Note: the PDK is modified. The flow below ran on ASAP7 with modified .lib files, in which the cells' delays, pin capacitances and power were randomly rescaled. The results are therefore not those of the original ASAP7. The other PDK files (.lef, .gds, wire RC) are unchanged.

==> config.mk <==
export PLATFORM = asap7
export DESIGN_NAME = fetch_stage
export DESIGN_NICKNAME = d
export VERILOG_FILES = /design/src/rtl/fetch_stage.sv
export SDC_FILE = /design/constraint.sdc
export NUM_CORES = 1
export LEC_CHECK = 0
export ABC_AREA = 1
export BUFFER_PORTS_ARGS = -buffer_cell BUFx2_ASAP7_75t_R
export CAP_MARGIN = 20
export CORE_MARGIN = 0.5
export CORE_UTILIZATION = 59
export CORNER = TC
export CTS_CLUSTER_SIZE = 8
export DETAILED_ROUTE_END_ITERATION = 10
export PLACE_DENSITY = 0.83
export SYNTH_ARGS = -nofsm -noshare
export SYNTH_HDL_FRONTEND = slang
export SYNTH_SLANG_ARGS = --single-unit
export TC_NLDM_LIB_FILES = /design/modified/asap7sc7p5t_AO_RVT_TT_nldm_211120.lib /design/modified/asap7sc7p5t_INVBUF_RVT_TT_nldm_220122.lib /design/modified/asap7sc7p5t_OA_RVT_TT_nldm_211120.lib /design/modified/asap7sc7p5t_SIMPLE_RVT_TT_nldm_211120.lib /design/modified/asap7sc7p5t_SEQ_RVT_TT_nldm_220123.lib
==> constraint.sdc <==
# times in ps, capacitances in fF
create_clock -name clk -period 320 [get_ports clk]
set_clock_uncertainty 10 [all_clocks]
set_input_delay 64 -clock clk [delete_from_list [all_inputs] [get_ports clk]]
set_output_delay 64 -clock clk [all_outputs]
set_load 2 [all_outputs]
==> src/rtl/fetch_stage.sv <==
`default_nettype none
// ============================================================================
// fetch_stage : PC, one-outstanding imem req/ack fetch, IF/ID register + skid
// Rev 1.0
// ============================================================================
module fetch_stage #(
    parameter int                ADDR_W   = 16,
    parameter logic [ADDR_W-1:0] RESET_PC = '0
) (
    input  logic              clk,
    input  logic              rst_n,
    input  logic              stall_i,
    input  logic              redirect_i,
    input  logic [ADDR_W-1:0] redirect_pc_i,
    output logic              imem_req_o,
    output logic [ADDR_W-1:0] imem_addr_o,
    input  logic              imem_ack_i,
    input  logic [31:0]       imem_rdata_i,
    output logic              instr_valid_o,
    output logic [31:0]       instr_o,
    output logic [4:0]        opcode_o,
    output logic [ADDR_W-1:0] pc_o,
    output logic [ADDR_W-1:0] pc_plus1_o,
    output logic              halted_o
);

    typedef enum logic [1:0] {
        FETCH = 2'd0,
        HOLD  = 2'd1,
        DRAIN = 2'd2,
        HALT  = 2'd3
    } state_t;

    localparam logic [4:0] HALT_OPCODE = 5'b11111;

    state_t              state, state_d;
    logic                req, req_d;
    logic [ADDR_W-1:0]   addr, addr_d;
    logic [ADDR_W-1:0]   pc, pc_d;
    logic                valid, valid_d;
    logic [31:0]         instr, instr_d;
    logic [ADDR_W-1:0]   pc_out, pc_out_d;
    logic [ADDR_W-1:0]   pc_p1, pc_p1_d;
    logic                halted, halted_d;
    logic                skid_valid, skid_valid_d;
    logic [31:0]         skid_instr, skid_instr_d;
    logic [ADDR_W-1:0]   skid_pc, skid_pc_d;

    logic                out_free;
    logic                load_en;
    logic [31:0]         load_word;
    logic [ADDR_W-1:0]   load_pc;

    assign out_free = !valid || !stall_i;

    always_comb begin
        state_d      = state;
        req_d        = req;
        addr_d       = addr;
        pc_d         = pc;
        valid_d      = valid;
        instr_d      = instr;
        pc_out_d     = pc_out;
        pc_p1_d      = pc_p1;
        halted_d     = halted;
        skid_valid_d = skid_valid;
        skid_instr_d = skid_instr;
        skid_pc_d    = skid_pc;
        load_en      = 1'b0;
        load_word    = imem_rdata_i;
        load_pc      = addr;

        if (redirect_i) begin
            valid_d      = 1'b0;
            skid_valid_d = 1'b0;
            halted_d     = 1'b0;
            pc_d         = redirect_pc_i;
            // An unanswered request must still complete at its old address.
            if (req && !imem_ack_i) begin
                state_d = DRAIN;
            end else begin
                state_d = FETCH;
                req_d   = 1'b1;
                addr_d  = redirect_pc_i;
            end
        end else begin
            case (state)
                FETCH: begin
                    req_d = 1'b1;
                    if (req && imem_ack_i) begin
                        pc_d   = pc + ADDR_W'(1);
                        addr_d = pc + ADDR_W'(1);
                        if (out_free) begin
                            load_en = 1'b1;
                        end else begin
                            skid_valid_d = 1'b1;
                            skid_instr_d = imem_rdata_i;
                            skid_pc_d    = addr;
                            req_d        = 1'b0;
                            state_d      = HOLD;
                        end
                    end else if (out_free) begin
                        valid_d = 1'b0;
                    end
                end
                HOLD: begin
                    if (!stall_i && skid_valid) begin
                        load_en      = 1'b1;
                        load_word    = skid_instr;
                        load_pc      = skid_pc;
                        skid_valid_d = 1'b0;
                        req_d        = 1'b1;
                        state_d      = FETCH;
                    end
                end
                DRAIN: begin
                    if (imem_ack_i) begin
                        addr_d  = pc;
                        state_d = FETCH;
                    end
                end
                HALT: begin
                    req_d = 1'b0;
                    if (valid && !stall_i) begin
                        valid_d = 1'b0;
                    end
                end
                default: state_d = FETCH;
            endcase
        end

        if (load_en) begin
            instr_d  = load_word;
            pc_out_d = load_pc;
            pc_p1_d  = load_pc + ADDR_W'(1);
            valid_d  = 1'b1;
            if (load_word[31:27] == HALT_OPCODE) begin
                state_d  = HALT;
                req_d    = 1'b0;
                halted_d = 1'b1;
            end
        end
    end

    always_ff @(posedge clk or negedge rst_n) begin
        if (!rst_n) begin
            state      <= FETCH;
            req        <= 1'b0;
            addr       <= RESET_PC;
            pc         <= RESET_PC;
            valid      <= 1'b0;
            instr      <= '0;
            pc_out     <= '0;
            pc_p1      <= ADDR_W'(1);
            halted     <= 1'b0;
            skid_valid <= 1'b0;
            skid_instr <= '0;
            skid_pc    <= '0;
        end else begin
            state      <= state_d;
            req        <= req_d;
            addr       <= addr_d;
            pc         <= pc_d;
            valid      <= valid_d;
            instr      <= instr_d;
            pc_out     <= pc_out_d;
            pc_p1      <= pc_p1_d;
            halted     <= halted_d;
            skid_valid <= skid_valid_d;
            skid_instr <= skid_instr_d;
            skid_pc    <= skid_pc_d;
        end
    end

    assign imem_req_o    = req;
    assign imem_addr_o   = addr;
    assign instr_valid_o = valid;
    assign instr_o       = instr;
    assign opcode_o      = valid ? instr[31:27] : 5'b00000;
    assign pc_o          = pc_out;
    assign pc_plus1_o    = pc_p1;
    assign halted_o      = halted;

endmodule
`default_nettype wire

==> asap7_excerpts/config.mk <==
# From asap7/config.mk (excerpt)
# A value set with ?= is a default, which the design's own settings replace.
export DONT_USE_CELLS          = *x1p*_ASAP7* *xp*_ASAP7*
export DONT_USE_CELLS          += SDF* ICG*
export IO_PLACER_H             ?= M4
export IO_PLACER_V             ?= M5
export PLACE_DENSITY ?= 0.60
export MIN_ROUTING_LAYER       ?= M2
export MIN_CLK_ROUTING_LAYER   ?= M4
export MAX_ROUTING_LAYER       ?= M7
==> asap7_excerpts/tech.lef <==
# From asap7/lef/asap7_tech_1x_201209.lef (excerpt)
LAYER M1
  TYPE ROUTING ;
  DIRECTION VERTICAL ;
  PITCH 0.036 ;
  WIDTH 0.018 ;
END M1
LAYER M2
  TYPE ROUTING ;
  DIRECTION HORIZONTAL ;
  WIDTH 0.018 ;
  PITCH 0.045 0.036 ;
END M2
LAYER M3
  TYPE ROUTING ;
  DIRECTION VERTICAL ;
  PITCH 0.036 ;
  WIDTH 0.018 ;
END M3
LAYER M4
  TYPE ROUTING ;
  DIRECTION HORIZONTAL ;
  PITCH 0.048 ;
  WIDTH 0.024 ;
END M4
LAYER M5
  TYPE ROUTING ;
  DIRECTION VERTICAL ;
  PITCH 0.048 ;
  WIDTH 0.024 ;
END M5
LAYER M6
  TYPE ROUTING ;
  DIRECTION HORIZONTAL ;
  PITCH 0.064 ;
  WIDTH 0.032 ;
END M6
LAYER M7
  TYPE ROUTING ;
  DIRECTION VERTICAL ;
  PITCH 0.064 ;
  WIDTH 0.032 ;
  TYPE ROUTING ;
  DIRECTION VERTICAL ;
END M7
# From asap7/lef/asap7sc7p5t_28_R_1x_220121a.lef (excerpt)
SITE asap7sc7p5t
  CLASS CORE ;
  SIZE 0.054 BY 0.270 ;
END asap7sc7p5t
==> asap7_excerpts/setRC.tcl <==
# From asap7/setRC.tcl (excerpt)
# kohm/um and fF/um, for estimates until the routed wires are extracted.
set_layer_rc -layer M2 -resistance 4.62311E-02 -capacitance 1.84542E-01
set_layer_rc -layer M3 -resistance 3.63251E-02 -capacitance 1.53955E-01
set_layer_rc -layer M4 -resistance 2.03083E-02 -capacitance 1.89434E-01
set_layer_rc -layer M5 -resistance 1.93005E-02 -capacitance 1.71593E-01
set_layer_rc -layer M6 -resistance 1.18619E-02 -capacitance 1.76146E-01
set_layer_rc -layer M7 -resistance 1.25311E-02 -capacitance 1.47030E-01
set_wire_rc -signal -resistance 3.23151E-02 -capacitance 1.73323E-01
set_wire_rc -clock -resistance 5.13971E-02 -capacitance 1.44549E-01
==> asap7_excerpts/modified/cells.lib <==
/* modified .lib (not the original values) */
/* Excerpt of the modified library that the flow read. Cells: for some kinds of gate, the type with
   the most total area after synthesis of run 1. Some cells of the worst setup path after layout of
   run 1 are included. Some of that path's arcs have their delay table, with only the index points
   near the path's slews and loads. Where several tables fit an arc's edges, the slowest sets its
   delay; tables that set no delay on this path are left out. Further tables are examples, with
   their first few index points only. All files have the units and conditions of the first. Other
   cells, attributes and tables are omitted. */
/* /design/modified/asap7sc7p5t_AO_RVT_TT_nldm_211120.lib (modified) */
library (asap7sc7p5t_AO_RVT_TT_nldm_211120) {
  delay_model : table_lookup;
  capacitive_load_unit (1,ff);
  leakage_power_unit : "1pW";
  time_unit : "1ps";
  voltage_unit : "1V";
  nom_voltage : 0.7;
  lu_table_template (delay_template_7x7_x1) {
    variable_1 : input_net_transition;
    variable_2 : total_output_net_capacitance;
  }
  power_lut_template (power_template_7x7_x1) {
    variable_1 : input_transition_time;
    variable_2 : total_output_net_capacitance;
  }
  cell (AO21x1_ASAP7_75t_R) {
    area : 0.08748;
    leakage_power () {
      value : 100.706;
    }
    pin (Y) {
      direction : output;
      function : "(A1 * A2) + (B)";
      timing () {
        related_pin : "B";
        timing_sense : positive_unate;
        timing_type : combinational;
        when : "(!A1 * A2)";
        cell_rise (delay_template_7x7_x1) {
          index_1 ("10, 20, 40");
          index_2 ("0.72, 1.44, 2.88");
          values ( \
            "11.1705, 13.3958, 17.6095", \
            "13.3078, 15.5398, 19.7621", \
            "16.2933, 18.5608, 22.8285" \
          );
        }
      }
      internal_power () {
        related_pin : "B";
        when : "(!A1 * !A2)";
        rise_power (power_template_7x7_x1) {
          index_1 ("5, 10");
          index_2 ("0.72, 1.44, 2.88");
          values ( \
            "0.114211, 0.118792, 0.122543", \
            "0.109511, 0.113833, 0.117721" \
          );
        }
      }
    }
    pin (A1) {
      direction : input;
      capacitance : 0.472621;
    }
    pin (A2) {
      direction : input;
      capacitance : 0.484517;
    }
    pin (B) {
      direction : input;
      capacitance : 0.485126;
    }
  }
}
/* /design/modified/asap7sc7p5t_INVBUF_RVT_TT_nldm_220122.lib (modified) */
library (asap7sc7p5t_INVBUF_RVT_TT_nldm_211120) {
  lu_table_template (delay_template_7x7_x1) {
    variable_1 : input_net_transition;
    variable_2 : total_output_net_capacitance;
  }
  cell (BUFx10_ASAP7_75t_R) {
    area : 0.20412;
    pin (Y) {
      direction : output;
      function : "A";
      timing () {
        related_pin : "A";
        timing_sense : positive_unate;
        timing_type : combinational;
        cell_fall (delay_template_7x7_x1) {
          index_1 ("5, 10, 20, 40");
          index_2 ("23.04, 46.08");
          values ( \
            "31.0124, 39.9037", \
            "32.9304, 41.8338", \
            "36.7732, 45.685", \
            "44.1455, 53.0183" \
          );
        }
      }
    }
    pin (A) {
      direction : input;
      capacitance : 1.15866;
    }
  }
  cell (BUFx3_ASAP7_75t_R) {
    area : 0.08748;
    leakage_power () {
      value : 141.199;
    }
    pin (Y) {
      direction : output;
      function : "A";
    }
    pin (A) {
      direction : input;
      capacitance : 0.604406;
    }
  }
  cell (INVx1_ASAP7_75t_R) {
    area : 0.04374;
    leakage_power () {
      value : 46.0429;
    }
    pin (Y) {
      direction : output;
      function : "!A";
      timing () {
        related_pin : "A";
        timing_sense : negative_unate;
        timing_type : combinational;
        cell_fall (delay_template_7x7_x1) {
          index_1 ("20, 40");
          index_2 ("1.44, 2.88");
          values ( \
            "10.2982, 14.1693", \
            "13.7234, 18.9291" \
          );
        }
      }
    }
    pin (A) {
      direction : input;
      capacitance : 0.619928;
    }
  }
}
/* /design/modified/asap7sc7p5t_OA_RVT_TT_nldm_211120.lib (modified) */
library (asap7sc7p5t_OA_RVT_TT_nldm_211120) {
  lu_table_template (delay_template_7x7_x1) {
    variable_1 : input_net_transition;
    variable_2 : total_output_net_capacitance;
  }
  cell (OAI21x1_ASAP7_75t_R) {
    area : 0.11664;
    leakage_power () {
      value : 100.861;
    }
    pin (Y) {
      direction : output;
      function : "(!A1 * !A2) + (!B)";
      timing () {
        related_pin : "A1";
        timing_sense : negative_unate;
        timing_type : combinational;
        cell_rise (delay_template_7x7_x1) {
          index_1 ("5, 10, 20");
          index_2 ("0.72, 1.44, 2.88");
          values ( \
            "6.40559, 8.17247, 11.6791", \
            "7.34613, 9.13074, 12.6595", \
            "9.29702, 11.1743, 14.7153" \
          );
        }
      }
    }
    pin (A1) {
      direction : input;
      capacitance : 1.1569;
    }
    pin (A2) {
      direction : input;
      capacitance : 0.990597;
    }
    pin (B) {
      direction : input;
      capacitance : 1.30072;
    }
  }
}
/* /design/modified/asap7sc7p5t_SIMPLE_RVT_TT_nldm_211120.lib (modified) */
library (asap7sc7p5t_SIMPLE_RVT_TT_nldm_211120) {
  lu_table_template (delay_template_7x7_x1) {
    variable_1 : input_net_transition;
    variable_2 : total_output_net_capacitance;
  }
  power_lut_template (power_template_7x7_x1) {
    variable_1 : input_transition_time;
    variable_2 : total_output_net_capacitance;
  }
  cell (AND2x2_ASAP7_75t_R) {
    area : 0.08748;
    leakage_power () {
      value : 155.777;
    }
    pin (Y) {
      direction : output;
      function : "(A * B)";
    }
    pin (A) {
      direction : input;
      capacitance : 0.410827;
    }
    pin (B) {
      direction : input;
      capacitance : 0.447374;
    }
  }
  cell (AND3x2_ASAP7_75t_R) {
    area : 0.10206;
    pin (Y) {
      direction : output;
      function : "(A * B * C)";
      timing () {
        related_pin : "A";
        timing_sense : positive_unate;
        timing_type : combinational;
        cell_fall (delay_template_7x7_x1) {
          index_1 ("10, 20, 40");
          index_2 ("1.44, 2.88, 5.76");
          values ( \
            "15.8029, 18.3496, 22.791", \
            "18.8699, 21.3892, 25.8006", \
            "23.9212, 26.5019, 31.0631" \
          );
        }
      }
    }
    pin (A) {
      direction : input;
      capacitance : 0.501889;
    }
    pin (B) {
      direction : input;
      capacitance : 0.468184;
    }
    pin (C) {
      direction : input;
      capacitance : 0.496497;
    }
  }
  cell (NAND2x1_ASAP7_75t_R) {
    area : 0.08748;
    leakage_power () {
      value : 60.2154;
    }
    pin (Y) {
      direction : output;
      function : "(!A) + (!B)";
    }
    pin (A) {
      direction : input;
      capacitance : 0.841656;
    }
    pin (B) {
      direction : input;
      capacitance : 0.841781;
    }
  }
  cell (NAND2x2_ASAP7_75t_R) {
    area : 0.1458;
    pin (Y) {
      direction : output;
      function : "(!A) + (!B)";
      timing () {
        related_pin : "A";
        timing_sense : negative_unate;
        timing_type : combinational;
        cell_rise (delay_template_7x7_x1) {
          index_1 ("10, 20, 40");
          index_2 ("1.44, 2.88");
          values ( \
            "10.3213, 12.8967", \
            "13.4556, 16.0734", \
            "18.2237, 21.7437" \
          );
        }
      }
    }
    pin (A) {
      direction : input;
      capacitance : 1.63374;
    }
    pin (B) {
      direction : input;
      capacitance : 1.73359;
    }
  }
  cell (NOR2x1_ASAP7_75t_R) {
    area : 0.08748;
    leakage_power () {
      value : 54.9821;
    }
    pin (Y) {
      direction : output;
      function : "(!A * !B)";
      timing () {
        related_pin : "B";
        timing_sense : negative_unate;
        timing_type : combinational;
        cell_rise (delay_template_7x7_x1) {
          index_1 ("40, 80");
          index_2 ("0.72, 1.44");
          values ( \
            "13.7945, 17.9642", \
            "17.5123, 23.195" \
          );
        }
      }
      internal_power () {
        related_pin : "B";
        rise_power (power_template_7x7_x1) {
          index_1 ("5, 10, 20");
          index_2 ("0.72, 1.44, 2.88");
          values ( \
            "0.319313, 0.325571, 0.330068", \
            "0.30919, 0.318819, 0.32149", \
            "0.302239, 0.30737, 0.313071" \
          );
        }
      }
    }
    pin (A) {
      direction : input;
      capacitance : 0.921251;
    }
    pin (B) {
      direction : input;
      capacitance : 0.935806;
    }
  }
  cell (OR3x1_ASAP7_75t_R) {
    area : 0.08748;
    leakage_power () {
      value : 72.1141;
    }
    pin (Y) {
      direction : output;
      function : "(A) + (B) + (C)";
      timing () {
        related_pin : "A";
        timing_sense : positive_unate;
        timing_type : combinational;
        cell_rise (delay_template_7x7_x1) {
          index_1 ("5, 10, 20");
          index_2 ("0.72, 1.44, 2.88");
          values ( \
            "15.0343, 18.4924, 25.0642", \
            "16.9279, 20.3794, 26.9616", \
            "20.1766, 23.6365, 30.2259" \
          );
        }
      }
    }
    pin (A) {
      direction : input;
      capacitance : 0.544188;
    }
    pin (B) {
      direction : input;
      capacitance : 0.508817;
    }
    pin (C) {
      direction : input;
      capacitance : 0.50908;
    }
  }
  cell (TIEHIx1_ASAP7_75t_R) {
    area : 0.04374;
    leakage_power () {
      value : 0.727771;
    }
    pin (H) {
      direction : output;
      function : "1";
    }
  }
  cell (XOR2x2_ASAP7_75t_R) {
    area : 0.16038;
    leakage_power () {
      value : 256.046;
    }
    pin (Y) {
      direction : output;
      function : "(A * !B) + (!A * B)";
      timing () {
        related_pin : "A";
        timing_sense : positive_unate;
        timing_type : combinational;
        when : "!B";
        cell_rise (delay_template_7x7_x1) {
          index_1 ("5, 10, 20");
          index_2 ("1.44, 2.88, 5.76");
          values ( \
            "21.5015, 25.1481, 31.3977", \
            "22.6275, 26.2716, 32.5211", \
            "24.7153, 28.3424, 34.5701" \
          );
        }
      }
    }
    pin (A) {
      direction : input;
      capacitance : 0.764295;
    }
    pin (B) {
      direction : input;
      capacitance : 0.806786;
    }
  }
}
/* /design/modified/asap7sc7p5t_SEQ_RVT_TT_nldm_220123.lib (modified) */
library (asap7sc7p5t_SEQ_RVT_TT_nldm_220123) {
  lu_table_template (delay_template_7x7) {
    variable_1 : input_net_transition;
    variable_2 : total_output_net_capacitance;
  }
  power_lut_template (passive_power_template_7x1) {
    variable_1 : input_transition_time;
  }
  cell (DFFASRHQNx1_ASAP7_75t_R) {
    area : 0.37908;
    leakage_power () {
      value : 173.133;
    }
    pin (QN) {
      direction : output;
      function : "IQN";
      timing () {
        related_pin : "CLK";
        timing_sense : non_unate;
        timing_type : rising_edge;
        cell_fall (delay_template_7x7) {
          index_1 ("10, 20, 40");
          index_2 ("0.72, 1.44");
          values ( \
            "49.7056, 55.0693", \
            "52.7944, 58.1595", \
            "57.9997, 63.3713" \
          );
        }
      }
    }
    pin (CLK) {
      direction : input;
      capacitance : 0.536963;
      internal_power () {
        when : "(!D * !RESETN * !SETN * !QN)";
        rise_power (passive_power_template_7x1) {
          index_1 ("5, 10, 20");
          values ( \
            "0.269684, 0.266749, 0.26182" \
          );
        }
      }
    }
    pin (D) {
      direction : input;
      capacitance : 0.651548;
    }
    pin (RESETN) {
      direction : input;
      capacitance : 0.858156;
    }
    pin (SETN) {
      direction : input;
      capacitance : 1.25216;
    }
    ff (IQN,IQNN) {
      clear : "!SETN";
      clocked_on : "CLK";
      next_state : "!D";
      preset : "!RESETN";
    }
  }
}
Results with the modified .lib:
# Cells and area after synthesis of run 1, for the excerpt's cell types
[synth_cell_usage] cell_type="DFFASRHQNx1" count=150 total_area_um2=56.862
[synth_cell_usage] cell_type="NOR2x1" count=134 total_area_um2=11.722
[synth_cell_usage] cell_type="AO21x1" count=119 total_area_um2=10.410
[synth_cell_usage] cell_type="OAI21x1" count=88 total_area_um2=10.264
[synth_cell_usage] cell_type="NAND2x1" count=86 total_area_um2=7.523
[synth_cell_usage] cell_type="INVx1" count=136 total_area_um2=5.949
[synth_cell_usage] cell_type="AND2x2" count=25 total_area_um2=2.187
[synth_cell_usage] cell_type="BUFx3" count=21 total_area_um2=1.837
[synth_cell_usage] cell_type="XOR2x2" count=9 total_area_um2=1.443
[synth_cell_usage] cell_type="NAND2x2" count=4 total_area_um2=0.583
[synth_cell_usage] cell_type="OR3x1" count=3 total_area_um2=0.262
[synth_cell_usage] cell_type="AND3x2" count=1 total_area_um2=0.102
[synth_cell_usage] cell_type="TIEHIx1" count=1 total_area_um2=0.044
[synth_cell_usage] cell_type="types not in the excerpt (19)" count=165 total_area_um2=18.094
[synth_cell_usage] cell_type="total" count=942 total_area_um2=127.283

# Worst setup path after layout of run 1, arc by arc
# With extracted wires. A load is pins plus wire; the timer also models wire resistance, so a delay can differ from the table's value at that load.
[layout_path_start] path_type="reg2reg" launch_clock_arrival_ps=90.2
[layout_arcs] cell_type="DFFASRHQNx1" pins="CLK->QN" edges="rise->fall" wire_delay_in_ps=0.0 in_slew_ps=19.8 fanout=1 output_load_fF=1.21 cell_delay_ps=56.3
[layout_arcs] cell_type="BUFx6f" pins="A->Y" edges="fall->fall" wire_delay_in_ps=0.1 in_slew_ps=23.4 fanout=7 output_load_fF=7.60 cell_delay_ps=26.4
[layout_arcs] cell_type="NAND2x2" pins="A->Y" edges="fall->rise" wire_delay_in_ps=1.4 in_slew_ps=15.9 fanout=3 output_load_fF=2.37 cell_delay_ps=13.8
[layout_arcs] cell_type="INVx1" pins="A->Y" edges="rise->fall" wire_delay_in_ps=0.2 in_slew_ps=20.3 fanout=3 output_load_fF=1.87 cell_delay_ps=11.4
[layout_arcs] cell_type="AND3x2" pins="A->Y" edges="fall->fall" wire_delay_in_ps=0.1 in_slew_ps=13.5 fanout=2 output_load_fF=2.88 cell_delay_ps=19.3
[layout_arcs] cell_type="NAND2x2" pins="B->Y" edges="fall->rise" wire_delay_in_ps=0.2 in_slew_ps=12.2 fanout=2 output_load_fF=1.52 cell_delay_ps=9.6
[layout_arcs] cell_type="BUFx3" pins="A->Y" edges="rise->rise" wire_delay_in_ps=0.1 in_slew_ps=14.5 fanout=7 output_load_fF=7.16 cell_delay_ps=28.0
[layout_arcs] cell_type="INVx2" pins="A->Y" edges="rise->fall" wire_delay_in_ps=0.5 in_slew_ps=27.5 fanout=7 output_load_fF=7.84 cell_delay_ps=17.9
[layout_arcs] cell_type="NAND2x2" pins="A->Y" edges="fall->rise" wire_delay_in_ps=0.8 in_slew_ps=25.6 fanout=2 output_load_fF=2.04 cell_delay_ps=15.9
[layout_arcs] cell_type="INVx2" pins="A->Y" edges="rise->fall" wire_delay_in_ps=0.3 in_slew_ps=19.1 fanout=3 output_load_fF=3.11 cell_delay_ps=10.0
[layout_arcs] cell_type="BUFx10" pins="A->Y" edges="fall->fall" wire_delay_in_ps=0.1 in_slew_ps=11.4 fanout=38 output_load_fF=31.43 cell_delay_ps=31.6
[layout_arcs] cell_type="NOR2x1" pins="B->Y" edges="fall->rise" wire_delay_in_ps=11.9 in_slew_ps=50.2 fanout=1 output_load_fF=0.81 cell_delay_ps=15.3
[layout_arcs] cell_type="AO21x1" pins="B->Y" edges="rise->rise" wire_delay_in_ps=0.1 in_slew_ps=18.4 fanout=1 output_load_fF=1.02 cell_delay_ps=13.8
[layout_path_end] arrival_time_ps=375.5 t_required_ps=382.1 setup_slack_ps=6.6

Results with the modified .lib:
==> impl_results.html, run 1 <==
<table>
<tr><th>Metric</th><th>Value</th></tr>
<tr><th colspan="2">Run status</th></tr>
<tr><td>Run status</td><td>finished clean</td></tr>
<tr><th colspan="2">Critical path</th></tr>
<tr><td>Type of the setup path with the least slack</td><td>reg -&gt; reg</td></tr>
<tr><td>Critical Path End</td><td>skid_instr[9]</td></tr>
<tr><td>Slowest CP cell</td><td>DFFASRHQNx1_ASAP7_75t_R</td></tr>
<tr><td>Critical Path, Cell by Cell</td><td>BUFx6f &gt; NAND2x2 &gt; INVx1 &gt; AND3x2 &gt; NAND2x2 &gt; BUFx3 &gt; INVx2 &gt; NAND2x2 &gt; INVx2 &gt; BUFx10 &gt; NOR2x1 &gt; AO21x1</td></tr>
<tr><td>Setup slack of the most critical reg-to-reg path</td><td>7 ps</td></tr>
<tr><td>Critical path startpoint</td><td>state[1]</td></tr>
<tr><td>Worst path max stage delay</td><td>56 ps</td></tr>
<tr><td>Endpoint class of the critical path</td><td>register</td></tr>
<tr><td>Most prevalent standard cell on the critical path</td><td>NAND2x2_ASAP7_75t_R</td></tr>
<tr><td>Critical register-to-register path startpoint</td><td>state[1]</td></tr>
<tr><td>Cell class contributing the biggest share of worst-path delay</td><td>buffers and inverters</td></tr>
<tr><td>Cell depth of the worst flop-to-flop path</td><td>12</td></tr>
<tr><td>Reg2reg end</td><td>skid_instr[9]</td></tr>
<tr><td>Required time of the worst setup path</td><td>382 ps</td></tr>
<tr><td>Critical path peak fanout</td><td>38</td></tr>
<tr><td>CP Data Arrival Time</td><td>about 380 ps</td></tr>
<tr><td>Worst path bufs/invs</td><td>6</td></tr>
<tr><td>Logic depth of the worst setup path including buffers</td><td>12</td></tr>
<tr><td>Crit start category</td><td>register</td></tr>
<tr><th colspan="2">Power</th></tr>
<tr><td>IR drop worst, VDD</td><td>between 0.005 and 0.006 V</td></tr>
<tr><td>Overall power</td><td>approximately 2700 uW</td></tr>
<tr><td>Power per cell area</td><td>16900 nW/um2</td></tr>
<tr><td>Cell leakage power</td><td>0.0762 uW</td></tr>
<tr><th colspan="2">Clock tree</th></tr>
<tr><td>Clock H-tree levels</td><td>4</td></tr>
<tr><td>Clock Pin Slew Worst Setup and Hold Paths</td><td>20 ps</td></tr>
<tr><td>Clock buffer depth</td><td>2</td></tr>
<tr><td>Library cell used as clock root buffer</td><td>BUFx4_ASAP7_75t_R</td></tr>
<tr><td>Number of sinks on the clock net</td><td>150</td></tr>
<tr><td>Clock latency of the later-clocked register in the worst-skew pair</td><td>slightly above 90 ps</td></tr>
<tr><td>Number of CTS-inserted buffers</td><td>17</td></tr>
<tr><td>Clock tree from TritonCTS</td><td>done</td></tr>
<tr><th colspan="2">Finish</th></tr>
<tr><td>Layout overhead on the synthesized area</td><td>26.6%</td></tr>
<tr><td>Storage cell area</td><td>56.9 um2</td></tr>
<tr><td>Most frequent standard cell in the layout excluding fill and tap cells</td><td>BUFx2_ASAP7_75t_R</td></tr>
<tr><td>Total area of multi-input combinational cells</td><td>approximately 60 um2</td></tr>
<tr><td>Most frequent cells in the layout</td><td>224 x BUFx2_ASAP7_75t_R, 150 x DFFASRHQNx1_ASAP7_75t_R, 150 x TIEHIx1_ASAP7_75t_R</td></tr>
<tr><td>Number of nets at the end of the flow</td><td>1377</td></tr>
<tr><td>Fillcell total</td><td>roughly 1100</td></tr>
<tr><td>Final antenna diode count</td><td>0</td></tr>
<tr><td>Fraction of layout cells with a size suffix above 1</td><td>31.3%</td></tr>
<tr><th colspan="2">Die</th></tr>
<tr><td>Placement row count</td><td>54</td></tr>
<tr><td>Area inside the core boundary</td><td>213 um2</td></tr>
<tr><td>I/O pins</td><td>roughly 140</td></tr>
<tr><td>Chip Height</td><td>15.7 um</td></tr>
<tr><td>Initial Utilization</td><td>59.7%</td></tr>
<tr><td>Overall die area</td><td>246 um2</td></tr>
<tr><td>Die Width</td><td>15.7 um</td></tr>
<tr><th colspan="2">Global route</th></tr>
<tr><td>Vias in the first global route</td><td>8587</td></tr>
<tr><td>Final global-route overflow total</td><td>0</td></tr>
<tr><td>Pin count of the biggest net entering global routing</td><td>64</td></tr>
<tr><td>Global-route wire length before repair</td><td>4070 um</td></tr>
<tr><td>Total routing resource utilization after global routing</td><td>12.8%</td></tr>
<tr><th colspan="2">Synthesis</th></tr>
<tr><td>Gate count of the mapped netlist</td><td>942</td></tr>
<tr><td>Post-Synthesis Cell Area</td><td>127 um2</td></tr>
<tr><td>Top cells by area in the synthesized netlist</td><td>DFFASRHQNx1_ASAP7_75t_R 45%, NOR2x1_ASAP7_75t_R 9.2%, AO21x1_ASAP7_75t_R 8.2%, OAI21x1_ASAP7_75t_R 8.1%, NAND2x1_ASAP7_75t_R 5.9%</td></tr>
<tr><td>Yosys warnings</td><td>1</td></tr>
<tr><td>Share of synthesized area occupied by flip-flops and latches</td><td>44.7%</td></tr>
<tr><td>Yosys reg bits</td><td>150</td></tr>
<tr><td>Share of Yosys cell area claimed by the top area cell type</td><td>44.7%</td></tr>
<tr><td>Cell type with the largest total area after synthesis</td><td>DFFASRHQNx1_ASAP7_75t_R</td></tr>
<tr><td>Distinct cells, synth</td><td>32</td></tr>
<tr><td>Mean Syn Cell Area</td><td>about 0.14 um2</td></tr>
<tr><th colspan="2">Detailed routing</th></tr>
<tr><td>M2 Wirelength</td><td>between 900 and 1000 um</td></tr>
<tr><td>M3 wirelength from detailed routing</td><td>1300 um</td></tr>
<tr><td>Detailed Route Iter0 Violations</td><td>~230</td></tr>
<tr><td>Total number of vias</td><td>9508</td></tr>
<tr><td>Final routed wire length divided by cell count</td><td>approximately 1.8 um</td></tr>
<tr><td>DRC viols</td><td>0</td></tr>
<tr><td>Routed Wire Length</td><td>2530 um</td></tr>
<tr><td>M4 wire len</td><td>234 um</td></tr>
<tr><td>Detailed-routing iteration count for the pre-antenna-repair pass</td><td>3</td></tr>
<tr><td>Routed via count divided by cell count</td><td>around 6.6</td></tr>
<tr><td>Residual antenna-violating net count after detailed routing</td><td>0</td></tr>
<tr><th colspan="2">Min path</th></tr>
<tr><td>Hold crit path type</td><td>in -&gt; reg</td></tr>
<tr><th colspan="2">STA</th></tr>
<tr><td>Hold violation total from the final report</td><td>0</td></tr>
<tr><td>Slew Limit Headroom</td><td>43.7%</td></tr>
<tr><td>Total setup violations reported at the end of the flow</td><td>0</td></tr>
<tr><td>FMAX</td><td>3190 MHz</td></tr>
<tr><td>Final-layout worst hold slack</td><td>4.72 ps</td></tr>
<tr><td>Unrepaired setup endpoints after global routing</td><td>true</td></tr>
<tr><td>Fin crit period</td><td>313 ps</td></tr>
<tr><td>Share of the clock period used by the worst path after layout</td><td>a little under 100%</td></tr>
<tr><td>Final Max Slew Viols</td><td>0</td></tr>
<tr><td>Transition time at the pin with the least slew margin</td><td>180 ps</td></tr>
<tr><th colspan="2">Flow run</th></tr>
<tr><td>Number of max-capacitance violations reported</td><td>0</td></tr>
<tr><th colspan="2">Placed design</th></tr>
<tr><td>Number of input and output port buffers inserted</td><td>140</td></tr>
<tr><td>Post-detail-place hpwl</td><td>about 1800 um</td></tr>
<tr><td>Final weighted congestion of routability-driven global placement</td><td>between 0.5 and 0.6</td></tr>
</table>
-- how the worst min path moves through the flow --
| stage | cells after the start | from | slack, ps | to |
|---|---|---|---|---|
| 4_1_cts | 3 | imem_rdata_i[26] | 0.1 | skid_instr[26] |
| 6_report | 4 | redirect_pc_i[5] | 5 | pc[5] |
| 3_5_place_dp | 1 | halted_o | 40 | halted_o |
| 2_1_floorplan | 0 | rst_n | 29 | pc_plus1_o[0] |
| 5_1_grt | 5 | redirect_pc_i[1] | 0.03 | imem_addr_o[1] |
| 3_3_place_gp | 1 | halted_o | 39 | halted_o |
-- synthesized netlist by cell type --
cell / number
OAI21x1_ASAP7_75t_R: 88
XOR2x2_ASAP7_75t_R: 9
AO32x1_ASAP7_75t_R: 1
AOI22x1_ASAP7_75t_R: 10
AO22x1_ASAP7_75t_R: 4
AND3x2_ASAP7_75t_R: 1
BUFx6f_ASAP7_75t_R: 1
OAI22x1_ASAP7_75t_R: 2
AOI21x1_ASAP7_75t_R: 14
AND2x2_ASAP7_75t_R: 25
AO21x1_ASAP7_75t_R: 119
XNOR2x2_ASAP7_75t_R: 1
TIEHIx1_ASAP7_75t_R: 1
AOI221x1_ASAP7_75t_R: 1
NAND2x1_ASAP7_75t_R: 86
BUFx2_ASAP7_75t_R: 24
NOR3x1_ASAP7_75t_R: 3
OA211x2_ASAP7_75t_R: 2
BUFx3_ASAP7_75t_R: 21
OA21x2_ASAP7_75t_R: 58
INVx2_ASAP7_75t_R: 2
AO21x2_ASAP7_75t_R: 16
BUFx12f_ASAP7_75t_R: 3
NAND3x1_ASAP7_75t_R: 5
INVx1_ASAP7_75t_R: 136
NOR2x1_ASAP7_75t_R: 134
OR3x1_ASAP7_75t_R: 3
DFFASRHQNx1_ASAP7_75t_R: 150
NAND2x2_ASAP7_75t_R: 4
OA22x2_ASAP7_75t_R: 4
BUFx4f_ASAP7_75t_R: 1
AND3x1_ASAP7_75t_R: 13
-- worst min-delay path: stages --
cell and delay (ps):
BUFx2_ASAP7_75t_R 15, BUFx2_ASAP7_75t_R 19, NOR2x1_ASAP7_75t_R 12, AOI221x1_ASAP7_75t_R 9
-- cells by family (layout without fill, tap and decap cells) --
kind of cell | Yosys count | count (layout) | synth area share [%]
other cells | 1 | 150 | 0.0344
buf+inv | 188 | 434 | 8.41
xor+xnor | 10 | 10 | 1.26
compound gates | 319 | 319 | 26.1
flops | 150 | 150 | 44.7
simple gates | 274 | 274 | 19.5
-- final cells by class --
| cell class | instances | area share [%] |
|---|---|---|
| Tap cell | 108 | 1.95 |
| Timing Repair Buffer | 264 | 13.0 |
| Clock buffer | 20 | 2.58 |
| Sequential cell | 150 | 35.3 |
| Clock inverter | 12 | 2.33 |
| Multi-Input combinational cell | 603 | 37.0 |
| Inverter | 138 | 3.76 |
| Tie cell | 150 | 4.07 |
-- registers in the layout (all words and copies together) (netlist names) --
register,flops
pc_o,16
state,2
skid_valid,1
imem_addr_o,16
skid_pc,16
pc_plus1_o,16
instr_valid_o,1
instr_o,32
skid_instr,32
halted_o,1
imem_req_o,1
pc,16
-- power by group --
group          switching, uW  leakage, uW  total [uW]  internal, uW
clock network            286      0.00621         622           336
registers                124       0.0155         950           826
logic                    565       0.0545        1150           582
total                    974       0.0762        2720          1740
-- per-stage QoR --
stage | std cells | setup WS [ps] | TNS, ps | cell area [um2] | utilization [%]
2_1_floorplan | 1091 | 36.1 | 0 | 134 | -
3_3_place_gp | 1327 | 7.79 | 0 | 147 | 68.8
3_5_place_dp | 1327 | 3.96 | 0 | 147 | 68.8
4_1_cts | 1435 | 2.28 | 0 | 160 | 75.1
5_1_grt | 1445 | -0.127 | -0.127 | 161 | 75.5
6_report | 1445 | 6.60 | 0 | 161 | 75.5
-- routing by layer --
layer | vias to the layer above | global-route usage (%) | part of all wire [%]
M2 | 5167 | 30.7 | 36
M6 | 0 | 0 | 0
M3 | 602 | 25.9 | 51
M7 | - | 0 | 0
M1 | 3632 | - | -
M5 | 0 | 3.33 | 3.0
M4 | 107 | 2.73 | 9.2
-- repair_timing --
item / CTS / global route
setup buffers: 0 / 1
resized for setup: 0 / 3
endpoints found under the setup margin: 0 / 49
hold buffers: 76 / 9
hold endpoints to repair: 80 / 14
No activity file was read; power rests on OpenSTA's default activity.
==> run 2, diff against run 1 <==
Settings changed: CELL_PAD_IN_SITES_DETAIL_PLACEMENT set to 1, CELL_PAD_IN_SITES_GLOBAL_PLACEMENT set to 2, CORE_UTILIZATION 59 to 34, CTS_CLUSTER_DIAMETER set to 10, PLACE_DENSITY 0.83 to unset, PLACE_DENSITY_LB_ADDON set to 0.1.
Results with the modified .lib:
==> run 2 against run 1 <==
Critical path depth fell by 1. Critical endpoint is now skid_instr[22]. Clock power is 8.5% lower. Flip-flop and latch count unchanged.
==> impl_results.html, run 2 (same netlist as run 1, synthesis figures left out) <==
<table>
<tr><th>Metric</th><th>Value</th></tr>
<tr><th colspan="2">Min path</th></tr>
<tr><td>Worst Hold Path Cells</td><td>4 (unchanged)</td></tr>
<tr><td>Hold crit path type</td><td>in -&gt; reg (unchanged)</td></tr>
<tr><th colspan="2">Clock tree</th></tr>
<tr><td>Clock latency of the later-clocked register in the worst-skew pair</td><td>91 ps (about the same)</td></tr>
<tr><td>Number of sinks on the clock net</td><td>150 (unchanged)</td></tr>
<tr><td>Clock Pin Slew Worst Setup and Hold Paths</td><td>18 ps (was 20 ps)</td></tr>
<tr><td>Clock buffer depth</td><td>2 (unchanged)</td></tr>
<tr><td>Library cell used as clock root buffer</td><td>BUFx4_ASAP7_75t_R (unchanged)</td></tr>
<tr><td>Clock H-tree levels</td><td>4 (unchanged)</td></tr>
<tr><td>Number of CTS-inserted buffers</td><td>17 (unchanged)</td></tr>
<tr><td>Clock tree from TritonCTS</td><td>done (unchanged)</td></tr>
<tr><th colspan="2">Detailed routing</th></tr>
<tr><td>Routed via count divided by cell count</td><td>6.32 (was 6.58)</td></tr>
<tr><td>Final routed wire length divided by cell count</td><td>2.02 um (was 1.75 um)</td></tr>
<tr><td>Routed Wire Length</td><td>3010 um (was 2530 um)</td></tr>
<tr><td>Detailed Route Iter0 Violations</td><td>145 (was 229)</td></tr>
<tr><td>DRC viols</td><td>0 (unchanged)</td></tr>
<tr><td>Residual antenna-violating net count after detailed routing</td><td>0 (unchanged)</td></tr>
<tr><td>Detailed-routing iteration count for the pre-antenna-repair pass</td><td>5 (was 3)</td></tr>
<tr><td>Total number of vias</td><td>9394 (was 9508)</td></tr>
<tr><th colspan="2">STA</th></tr>
<tr><td>Slew Limit Headroom</td><td>64.8% (was 43.7%)</td></tr>
<tr><td>Fin crit period</td><td>306 ps (was 313 ps)</td></tr>
<tr><td>FMAX</td><td>3260 MHz (was 3190 MHz)</td></tr>
<tr><td>Transition time at the pin with the least slew margin</td><td>113 ps (was 180 ps)</td></tr>
<tr><td>Final Max Slew Viols</td><td>0 (unchanged)</td></tr>
<tr><td>Hold violation total from the final report</td><td>0 (unchanged)</td></tr>
<tr><td>Final setup margin</td><td>13.6 ps (was 6.60 ps)</td></tr>
<tr><td>Total setup violations reported at the end of the flow</td><td>0 (unchanged)</td></tr>
<tr><td>Share of the clock period used by the worst path after layout</td><td>95.7% (was 97.9%)</td></tr>
<tr><th colspan="2">Critical path</th></tr>
<tr><td>Most prevalent standard cell on the critical path</td><td>NAND2x2_ASAP7_75t_R (unchanged)</td></tr>
<tr><td>Worst path max stage delay</td><td>63 ps (was 56 ps)</td></tr>
<tr><td>Setup slack of the most critical reg-to-reg path</td><td>14 ps (was 7 ps)</td></tr>
<tr><td>Worst path bufs/invs</td><td>4 (was 6)</td></tr>
<tr><td>Critical Path End</td><td>skid_instr[22] (was skid_instr[9])</td></tr>
<tr><td>CP Data Arrival Time</td><td>369 ps (was 375 ps)</td></tr>
<tr><td>Endpoint class of the critical path</td><td>register (unchanged)</td></tr>
<tr><td>Cell class contributing the biggest share of worst-path delay</td><td>buffers and inverters (unchanged)</td></tr>
<tr><td>Cell depth of the worst flop-to-flop path</td><td>11 (was 12)</td></tr>
<tr><td>Critical register-to-register path startpoint</td><td>state[0] (was state[1])</td></tr>
<tr><td>Reg2reg end</td><td>skid_instr[22] (was skid_instr[9])</td></tr>
<tr><td>Type of the setup path with the least slack</td><td>reg -&gt; reg (unchanged)</td></tr>
<tr><td>Slowest CP cell</td><td>DFFASRHQNx1_ASAP7_75t_R (unchanged)</td></tr>
<tr><td>Critical Path, Cell by Cell</td><td>BUFx3 &gt; NAND2x2 &gt; INVx1 &gt; AND3x2 &gt; NAND2x2 &gt; OA21x2 &gt; NAND2x2 &gt; INVx2 &gt; BUFx6f &gt; NOR2x1 &gt; AO21x1 (was BUFx6f &gt; NAND2x2 &gt; INVx1 &gt; AND3x2 &gt; NAND2x2 &gt; BUFx3 &gt; INVx2 &gt; NAND2x2 &gt; INVx2 &gt; BUFx10 &gt; NOR2x1 &gt; AO21x1)</td></tr>
<tr><td>Required time of the worst setup path</td><td>382 ps (about the same)</td></tr>
<tr><td>Crit start category</td><td>register (unchanged)</td></tr>
<tr><td>Logic depth of the worst setup path including buffers</td><td>11 (was 12)</td></tr>
<tr><td>Critical path startpoint</td><td>state[0] (was state[1])</td></tr>
<tr><td>Critical path peak fanout</td><td>20 (was 38)</td></tr>
<tr><th colspan="2">Finish</th></tr>
<tr><td>Number of nets at the end of the flow</td><td>1386 (was 1377)</td></tr>
<tr><td>Fraction of layout cells with a size suffix above 1</td><td>31.7% (was 31.3%)</td></tr>
<tr><td>Filler-free cell count of the finished design</td><td>1487 (was 1445)</td></tr>
<tr><td>Final antenna diode count</td><td>0 (unchanged)</td></tr>
<tr><td>Most frequent standard cell in the layout excluding fill and tap cells</td><td>BUFx2_ASAP7_75t_R (unchanged)</td></tr>
<tr><td>Layout overhead on the synthesized area</td><td>25.8% (was 26.6%)</td></tr>
<tr><td>Most frequent cells in the layout</td><td>227 x BUFx2_ASAP7_75t_R, 150 x DFFASRHQNx1_ASAP7_75t_R, 150 x TIEHIx1_ASAP7_75t_R (was 224 x BUFx2_ASAP7_75t_R, 150 x DFFASRHQNx1_ASAP7_75t_R, 150 x TIEHIx1_ASAP7_75t_R)</td></tr>
<tr><th colspan="2">Placed design</th></tr>
<tr><td>Placement Setup Slack</td><td>0.643 ps (was 3.96 ps)</td></tr>
<tr><td>Final weighted congestion of routability-driven global placement</td><td>0.544 (was 0.568)</td></tr>
<tr><td>Post-detail-place hpwl</td><td>2190 um (was 1810 um)</td></tr>
<tr><td>Number of input and output port buffers inserted</td><td>140 (unchanged)</td></tr>
<tr><td>Placed instance count</td><td>1367 (was 1327)</td></tr>
<tr><th colspan="2">Global route</th></tr>
<tr><td>Final global-route overflow total</td><td>0 (unchanged)</td></tr>
<tr><td>Pin count of the biggest net entering global routing</td><td>66 (was 64)</td></tr>
<tr><td>Global-route wire length before repair</td><td>4730 um (was 4070 um)</td></tr>
<tr><td>Vias in the first global route</td><td>8963 (was 8587)</td></tr>
<tr><td>Total routing resource utilization after global routing</td><td>9.13% (was 12.8%)</td></tr>
<tr><th colspan="2">Power</th></tr>
<tr><td>Cell leakage power</td><td>0.0762 uW (about the same)</td></tr>
<tr><td>Power per cell area</td><td>16700 nW/um2 (was 16900 nW/um2)</td></tr>
<tr><td>IR drop worst, VDD</td><td>0.00425 V (was 0.00597 V)</td></tr>
<tr><th colspan="2">Run status</th></tr>
<tr><td>Run status</td><td>finished clean (unchanged)</td></tr>
<tr><th colspan="2">Die</th></tr>
<tr><td>Die Width</td><td>20.3 um (was 15.7 um)</td></tr>
<tr><td>Initial Utilization</td><td>34.4% (was 59.7%)</td></tr>
<tr><td>Chip Height</td><td>20.3 um (was 15.7 um)</td></tr>
<tr><td>Placement row count</td><td>71 (was 54)</td></tr>
<tr><td>Overall die area</td><td>414 um2 (was 246 um2)</td></tr>
<tr><td>I/O pins</td><td>141 (unchanged)</td></tr>
<tr><td>Area inside the core boundary</td><td>370 um2 (was 213 um2)</td></tr>
<tr><th colspan="2">Flow run</th></tr>
<tr><td>Number of max-capacitance violations reported</td><td>0 (unchanged)</td></tr>
</table>
## run 2: cell types whose count changed in the layout (fill, tap and decap cells not counted), moves of 4 or more
cell,change
BUFx6f_ASAP7_75t_R,+8
CKINVDCx6p67_ASAP7_75t_R,-4
CKINVDCx8_ASAP7_75t_R,-4
BUFx3_ASAP7_75t_R,+4
## run 2: layer usage
metal	vias up	GRT usage, %	routed length, um
M1	3649	-	-
M2	5315	22.3	1330
M3	324	17.9	1440
M4	106	2.18	147
M5	0	2.49	81
M6	0	0	0
M7	-	0	0
## run 2: worst min path at each step
stage                      from            end  slack (ps)
6_report             imem_ack_i     imem_req_o           9
5_1_grt        redirect_pc_i[3]          pc[3]         0.8
4_1_cts        redirect_pc_i[5]          pc[5]         0.7
3_5_place_dp            pc_o[0]        pc_o[0]          40
3_3_place_gp            pc_o[0]        pc_o[0]          40
2_1_floorplan             rst_n  pc_plus1_o[0]          29
## run 2: worst register-to-register path, stage delays in order, from the launching register on
cell	delay, ps
DFFASRHQNx1_ASAP7_75t_R	63
BUFx3_ASAP7_75t_R	27
NAND2x2_ASAP7_75t_R	9
INVx1_ASAP7_75t_R	12
AND3x2_ASAP7_75t_R	30
NAND2x2_ASAP7_75t_R	12
OA21x2_ASAP7_75t_R	23
NAND2x2_ASAP7_75t_R	13
INVx2_ASAP7_75t_R	22
BUFx6f_ASAP7_75t_R	39
NOR2x1_ASAP7_75t_R	17
AO21x1_ASAP7_75t_R	12
## run 2: layout make-up
| type | instances | area [um2] |
|---|---|---|
| clock buffers | 24 | 4.43 |
| clock inverters | 7 | 0.627 |
| fillers | 2483 | 209 |
| inverters | 138 | 6.07 |
| multi-input cells | 603 | 59.7 |
| flip-flops and latches | 150 | 56.9 |
| well taps | 142 | 4.14 |
| tie cells | 150 | 6.56 |
| repair buffers | 273 | 21.7 |
## run 2: timing repair
| item | 4_1_cts | 5_1_grt |
|---|---|---|
| hold buffers | 85 | 3 |
| setup buffers | 0 | 1 |
| resized for setup | 0 | 2 |
| hold endpoints to repair | 93 | 3 |
| setup endpoints to repair | 0 | 3 |
## run 2: power by group
part / total (uW) / switching [uW] / leakage, uW / internal, uW
clock: 569 / 243 / 0.00516 / 326
sequential: 950 / 122 / 0.0155 / 828
combinational: 1150 / 567 / 0.0555 / 585
## run 2: metrics by stage
stage / setup TNS, ps / cell area, um2 / hold WS, ps / power [uW] / utilization, %
final: 0 / 160 / 9.11 / 2670 / 43.3
after global placement: 0 / 148 / 40.0 / 2100 / 40.2
after CTS: 0 / 160 / 0.740 / 2700 / 43.2
after floorplan: 0 / 134 / 29.5 / 1810 / -
after detailed placement: 0 / 148 / 40.2 / 2100 / 40.2
after global routing: -0.0140 / 160 / 0.839 / 2780 / 43.3
==> run 3, diff against run 2 <==
Settings changed: REMOVE_ABC_BUFFERS set to 1.
Results with the modified .lib:
==> run 3 against run 2 <==
Cell count is 1.0% higher. Global-route usage down 0.39 points. Power increased by 2.7%. Design area grew 1.5%. Combinational power barely moved. Sequential share of layout area down 0.53 points. Critical path depth is 3 lower. First-iteration DRC count up 17%. Setup slack worse by 1.7 ps.
==> impl_results.html, run 3 (same netlist as run 1, synthesis figures left out) <==
<table>
<tr><th>Metric</th><th>Value</th></tr>
<tr><th colspan="2">Die</th></tr>
<tr><td>I/O pins</td><td>141 (unchanged)</td></tr>
<tr><td>Placement row count</td><td>71 (unchanged)</td></tr>
<tr><td>Initial Utilization</td><td>34.4% (unchanged)</td></tr>
<tr><td>Chip Height</td><td>20.3 um (unchanged)</td></tr>
<tr><td>Overall die area</td><td>414 um2 (unchanged)</td></tr>
<tr><td>Die Width</td><td>20.3 um (unchanged)</td></tr>
<tr><td>Area inside the core boundary</td><td>370 um2 (unchanged)</td></tr>
<tr><th colspan="2">Global route</th></tr>
<tr><td>Final global-route overflow total</td><td>0 (unchanged)</td></tr>
<tr><td>Total routing resource utilization after global routing</td><td>8.74% (was 9.13%)</td></tr>
<tr><td>Global-route wire length before repair</td><td>4560 um (was 4730 um)</td></tr>
<tr><td>Pin count of the biggest net entering global routing</td><td>54 (was 66)</td></tr>
<tr><td>Vias in the first global route</td><td>8932 (was 8963)</td></tr>
<tr><th colspan="2">Detailed routing</th></tr>
<tr><td>Routed via count divided by cell count</td><td>6.18 (was 6.32)</td></tr>
<tr><td>DRC viols</td><td>0 (unchanged)</td></tr>
<tr><td>Final routed wire length divided by cell count</td><td>1.90 um (was 2.02 um)</td></tr>
<tr><td>Detailed Route Iter0 Violations</td><td>170 (was 145)</td></tr>
<tr><td>Total number of vias</td><td>9289 (was 9394)</td></tr>
<tr><td>Residual antenna-violating net count after detailed routing</td><td>0 (unchanged)</td></tr>
<tr><td>Detailed-routing iteration count for the pre-antenna-repair pass</td><td>4 (was 5)</td></tr>
<tr><td>Routed Wire Length</td><td>2860 um (was 3010 um)</td></tr>
<tr><th colspan="2">Flow run</th></tr>
<tr><td>Number of max-capacitance violations reported</td><td>0 (unchanged)</td></tr>
<tr><th colspan="2">Finish</th></tr>
<tr><td>Most frequent cells in the layout</td><td>231 x BUFx2_ASAP7_75t_R, 150 x DFFASRHQNx1_ASAP7_75t_R, 150 x TIEHIx1_ASAP7_75t_R (was 227 x BUFx2_ASAP7_75t_R, 150 x DFFASRHQNx1_ASAP7_75t_R, 150 x TIEHIx1_ASAP7_75t_R)</td></tr>
<tr><td>Final antenna diode count</td><td>0 (unchanged)</td></tr>
<tr><td>Fillcell total</td><td>2472 (was 2483)</td></tr>
<tr><td>Number of nets at the end of the flow</td><td>1400 (was 1386)</td></tr>
<tr><td>Most frequent standard cell in the layout excluding fill and tap cells</td><td>BUFx2_ASAP7_75t_R (unchanged)</td></tr>
<tr><td>Cell area after layout</td><td>162 um2 (was 160 um2)</td></tr>
<tr><td>Layout overhead on the synthesized area</td><td>27.7% (was 25.8%)</td></tr>
<tr><td>Fraction of layout cells with a size suffix above 1</td><td>32.5% (was 31.7%)</td></tr>
<tr><th colspan="2">Power</th></tr>
<tr><td>IR drop worst, VDD</td><td>0.00489 V (was 0.00425 V)</td></tr>
<tr><td>Design internal power</td><td>1800 uW (was 1740 uW)</td></tr>
<tr><td>Power per cell area</td><td>16900 nW/um2 (was 16700 nW/um2)</td></tr>
<tr><td>Clock network fraction of design power</td><td>22.6% (was 21.3%)</td></tr>
<tr><td>Logic gate share of total power</td><td>42.9% (was 43.1%)</td></tr>
<tr><td>Switching power share of the total</td><td>34.4% (was 34.9%)</td></tr>
<tr><td>Sequential cell fraction of total power</td><td>34.5% (was 35.6%)</td></tr>
<tr><td>NetSw</td><td>943 uW (was 932 uW)</td></tr>
<tr><td>Cell leakage power</td><td>0.0791 uW (was 0.0762 uW)</td></tr>
<tr><th colspan="2">Placed design</th></tr>
<tr><td>Post-detail-place hpwl</td><td>2090 um (was 2190 um)</td></tr>
<tr><td>Number of input and output port buffers inserted</td><td>140 (unchanged)</td></tr>
<tr><td>Placement Setup Slack</td><td>6.91 ps (was 0.643 ps)</td></tr>
<tr><td>Post-DP Area</td><td>149 um2 (was 148 um2)</td></tr>
<tr><td>Final weighted congestion of routability-driven global placement</td><td>0.539 (was 0.544)</td></tr>
<tr><th colspan="2">STA</th></tr>
<tr><td>Total setup violations reported at the end of the flow</td><td>0 (unchanged)</td></tr>
<tr><td>Final Max Slew Viols</td><td>0 (unchanged)</td></tr>
<tr><td>FMAX</td><td>3250 MHz (was 3260 MHz)</td></tr>
<tr><td>Unrepaired setup endpoints after global routing</td><td>true</td></tr>
<tr><td>Share of the clock period used by the worst path after layout</td><td>96.3% (was 95.7%)</td></tr>
<tr><td>Transition time at the pin with the least slew margin</td><td>122 ps (was 113 ps)</td></tr>
<tr><td>Fin crit period</td><td>308 ps (was 306 ps)</td></tr>
<tr><td>Slew Limit Headroom</td><td>61.8% (was 64.8%)</td></tr>
<tr><td>Final-layout worst hold slack</td><td>7.44 ps (was 9.11 ps)</td></tr>
<tr><td>Hold violation total from the final report</td><td>0 (unchanged)</td></tr>
<tr><td>Final setup margin</td><td>11.9 ps (was 13.6 ps)</td></tr>
<tr><th colspan="2">Min path</th></tr>
<tr><td>Hold crit path type</td><td>in -&gt; reg (unchanged)</td></tr>
<tr><th colspan="2">Critical path</th></tr>
<tr><td>Most prevalent standard cell on the critical path</td><td>NOR2x1_ASAP7_75t_R (was NAND2x2_ASAP7_75t_R)</td></tr>
<tr><td>Endpoint class of the critical path</td><td>register (unchanged)</td></tr>
<tr><td>Required time of the worst setup path</td><td>384 ps (was 382 ps)</td></tr>
<tr><td>Type of the setup path with the least slack</td><td>reg -&gt; reg (unchanged)</td></tr>
<tr><td>CP Data Arrival Time</td><td>372 ps (was 369 ps)</td></tr>
<tr><td>Critical Path, Cell by Cell</td><td>NOR2x1 &gt; NAND3x1 &gt; BUFx6f &gt; BUFx10 &gt; NAND2x1 &gt; OA21x2 &gt; NOR2x1 &gt; AO21x1 (was BUFx3 &gt; NAND2x2 &gt; INVx1 &gt; AND3x2 &gt; NAND2x2 &gt; OA21x2 &gt; NAND2x2 &gt; INVx2 &gt; BUFx6f &gt; NOR2x1 &gt; AO21x1)</td></tr>
<tr><td>Slowest CP cell</td><td>DFFASRHQNx1_ASAP7_75t_R (unchanged)</td></tr>
<tr><td>Critical path peak fanout</td><td>53 (was 20)</td></tr>
<tr><td>Crit start category</td><td>register (unchanged)</td></tr>
<tr><td>Worst path max stage delay</td><td>72 ps (was 63 ps)</td></tr>
<tr><th colspan="2">Clock tree</th></tr>
<tr><td>Clock tree from TritonCTS</td><td>done (unchanged)</td></tr>
<tr><td>Number of CTS-inserted buffers</td><td>17 (unchanged)</td></tr>
<tr><td>Clock Pin Slew Worst Setup and Hold Paths</td><td>18 ps (about the same)</td></tr>
<tr><td>Clock latency of the later-clocked register in the worst-skew pair</td><td>93 ps (was 91 ps)</td></tr>
<tr><td>Clock H-tree levels</td><td>4 (unchanged)</td></tr>
<tr><td>Clock buffer depth</td><td>2 (unchanged)</td></tr>
<tr><td>Library cell used as clock root buffer</td><td>BUFx4_ASAP7_75t_R (unchanged)</td></tr>
<tr><td>Number of sinks on the clock net</td><td>150 (unchanged)</td></tr>
<tr><th colspan="2">Run status</th></tr>
<tr><td>Run status</td><td>finished clean (unchanged)</td></tr>
</table>
-- run 3: cell types whose count changed in the layout (fill, tap and decap cells not counted) --
cell | before | now
BUFx3_ASAP7_75t_R | 29 | 38
BUFx2_ASAP7_75t_R | 227 | 231
INVx6_ASAP7_75t_R | 0 | 3
BUFx10_ASAP7_75t_R | 16 | 18
BUFx16f_ASAP7_75t_R | 1 | 3
BUFx24_ASAP7_75t_R | 0 | 2
BUFx4_ASAP7_75t_R | 4 | 2
BUFx6f_ASAP7_75t_R | 18 | 16
BUFx12f_ASAP7_75t_R | 1 | 0
INVx3_ASAP7_75t_R | 3 | 2
INVx5_ASAP7_75t_R | 4 | 3
-- run 3: final timing paths --
path / slack (ps) / cells past startpoint / startpoint / to
max: 12 / 8 / state[0] / instr_o[0]
min: 7 / 5 / redirect_pc_i[11] / pc[11]
max reg2reg: 12 / 8 / state[0] / instr_o[0]
min reg2reg: 39 / 1 / halted_o / halted_o
max in group asynchronous: 169 / 5 / rst_n / pc_plus1_o[3]
min in group asynchronous: 22 / 4 / rst_n / instr_o[11]
-- run 3: per-stage QoR --
step                      total power [uW]  utilization, %  TNS, ps  cells
after floorplan                       1790               -   -37227   1041
after global placement                2120            40.4        0   1372
after detailed placement              2130            40.4        0   1372
after CTS                             2770            43.7        0   1490
after global routing                  2850            44.0    -5.32   1502
final                                 2740            44.0        0   1502
-- run 3: layer usage --
layer	routed length, um	vias to the layer above	track usage (%)	part of all wire (%)
M7	0	-	0	0
M6	0	0	0	0
M5	83	0	2.36	2.9
M4	131	104	1.86	4.6
M3	1420	297	17.5	50
M2	1230	5210	21.0	43
M1	-	3678	-	-
-- run 3: power groups by stage --
stage               logic (uW)  registers [uW]  clock network [uW]
global route              1240             960                 650
global placement          1160             961                   0
CTS                       1190             949                 632
floorplan                  837             949                   0
finish                    1180             946                 619
detailed placement        1160             963                   0
-- run 3: critical path, delay by kind of cell, from the launching register on --
| kind | cells | cell delay [ps] |
|---|---|---|
| flops | 1 | 72 |
| compound gates | 2 | 26 |
| buf+inv | 2 | 68 |
| simple gates | 4 | 74 |
-- run 3: cell type report --
cell class	count	area [um2]	area share (%)
clock buffer	24	4.87	3.00
clock inverter	8	0.802	0.493
tie	150	6.56	4.04
tap	142	4.14	2.55
sequential	150	56.9	35.0
inverter	138	6.07	3.73
timing repair buffer	287	23.5	14.4
multi-input combinational	603	59.7	36.8
-- run 3: what timing repair did --
action / CTS / global route
resized for setup: 0 / 1
setup endpoints to repair: 0 / 19
hold buffers: 86 / 6
setup buffers: 0 / 6
endpoints found under the hold margin: 111 / 8
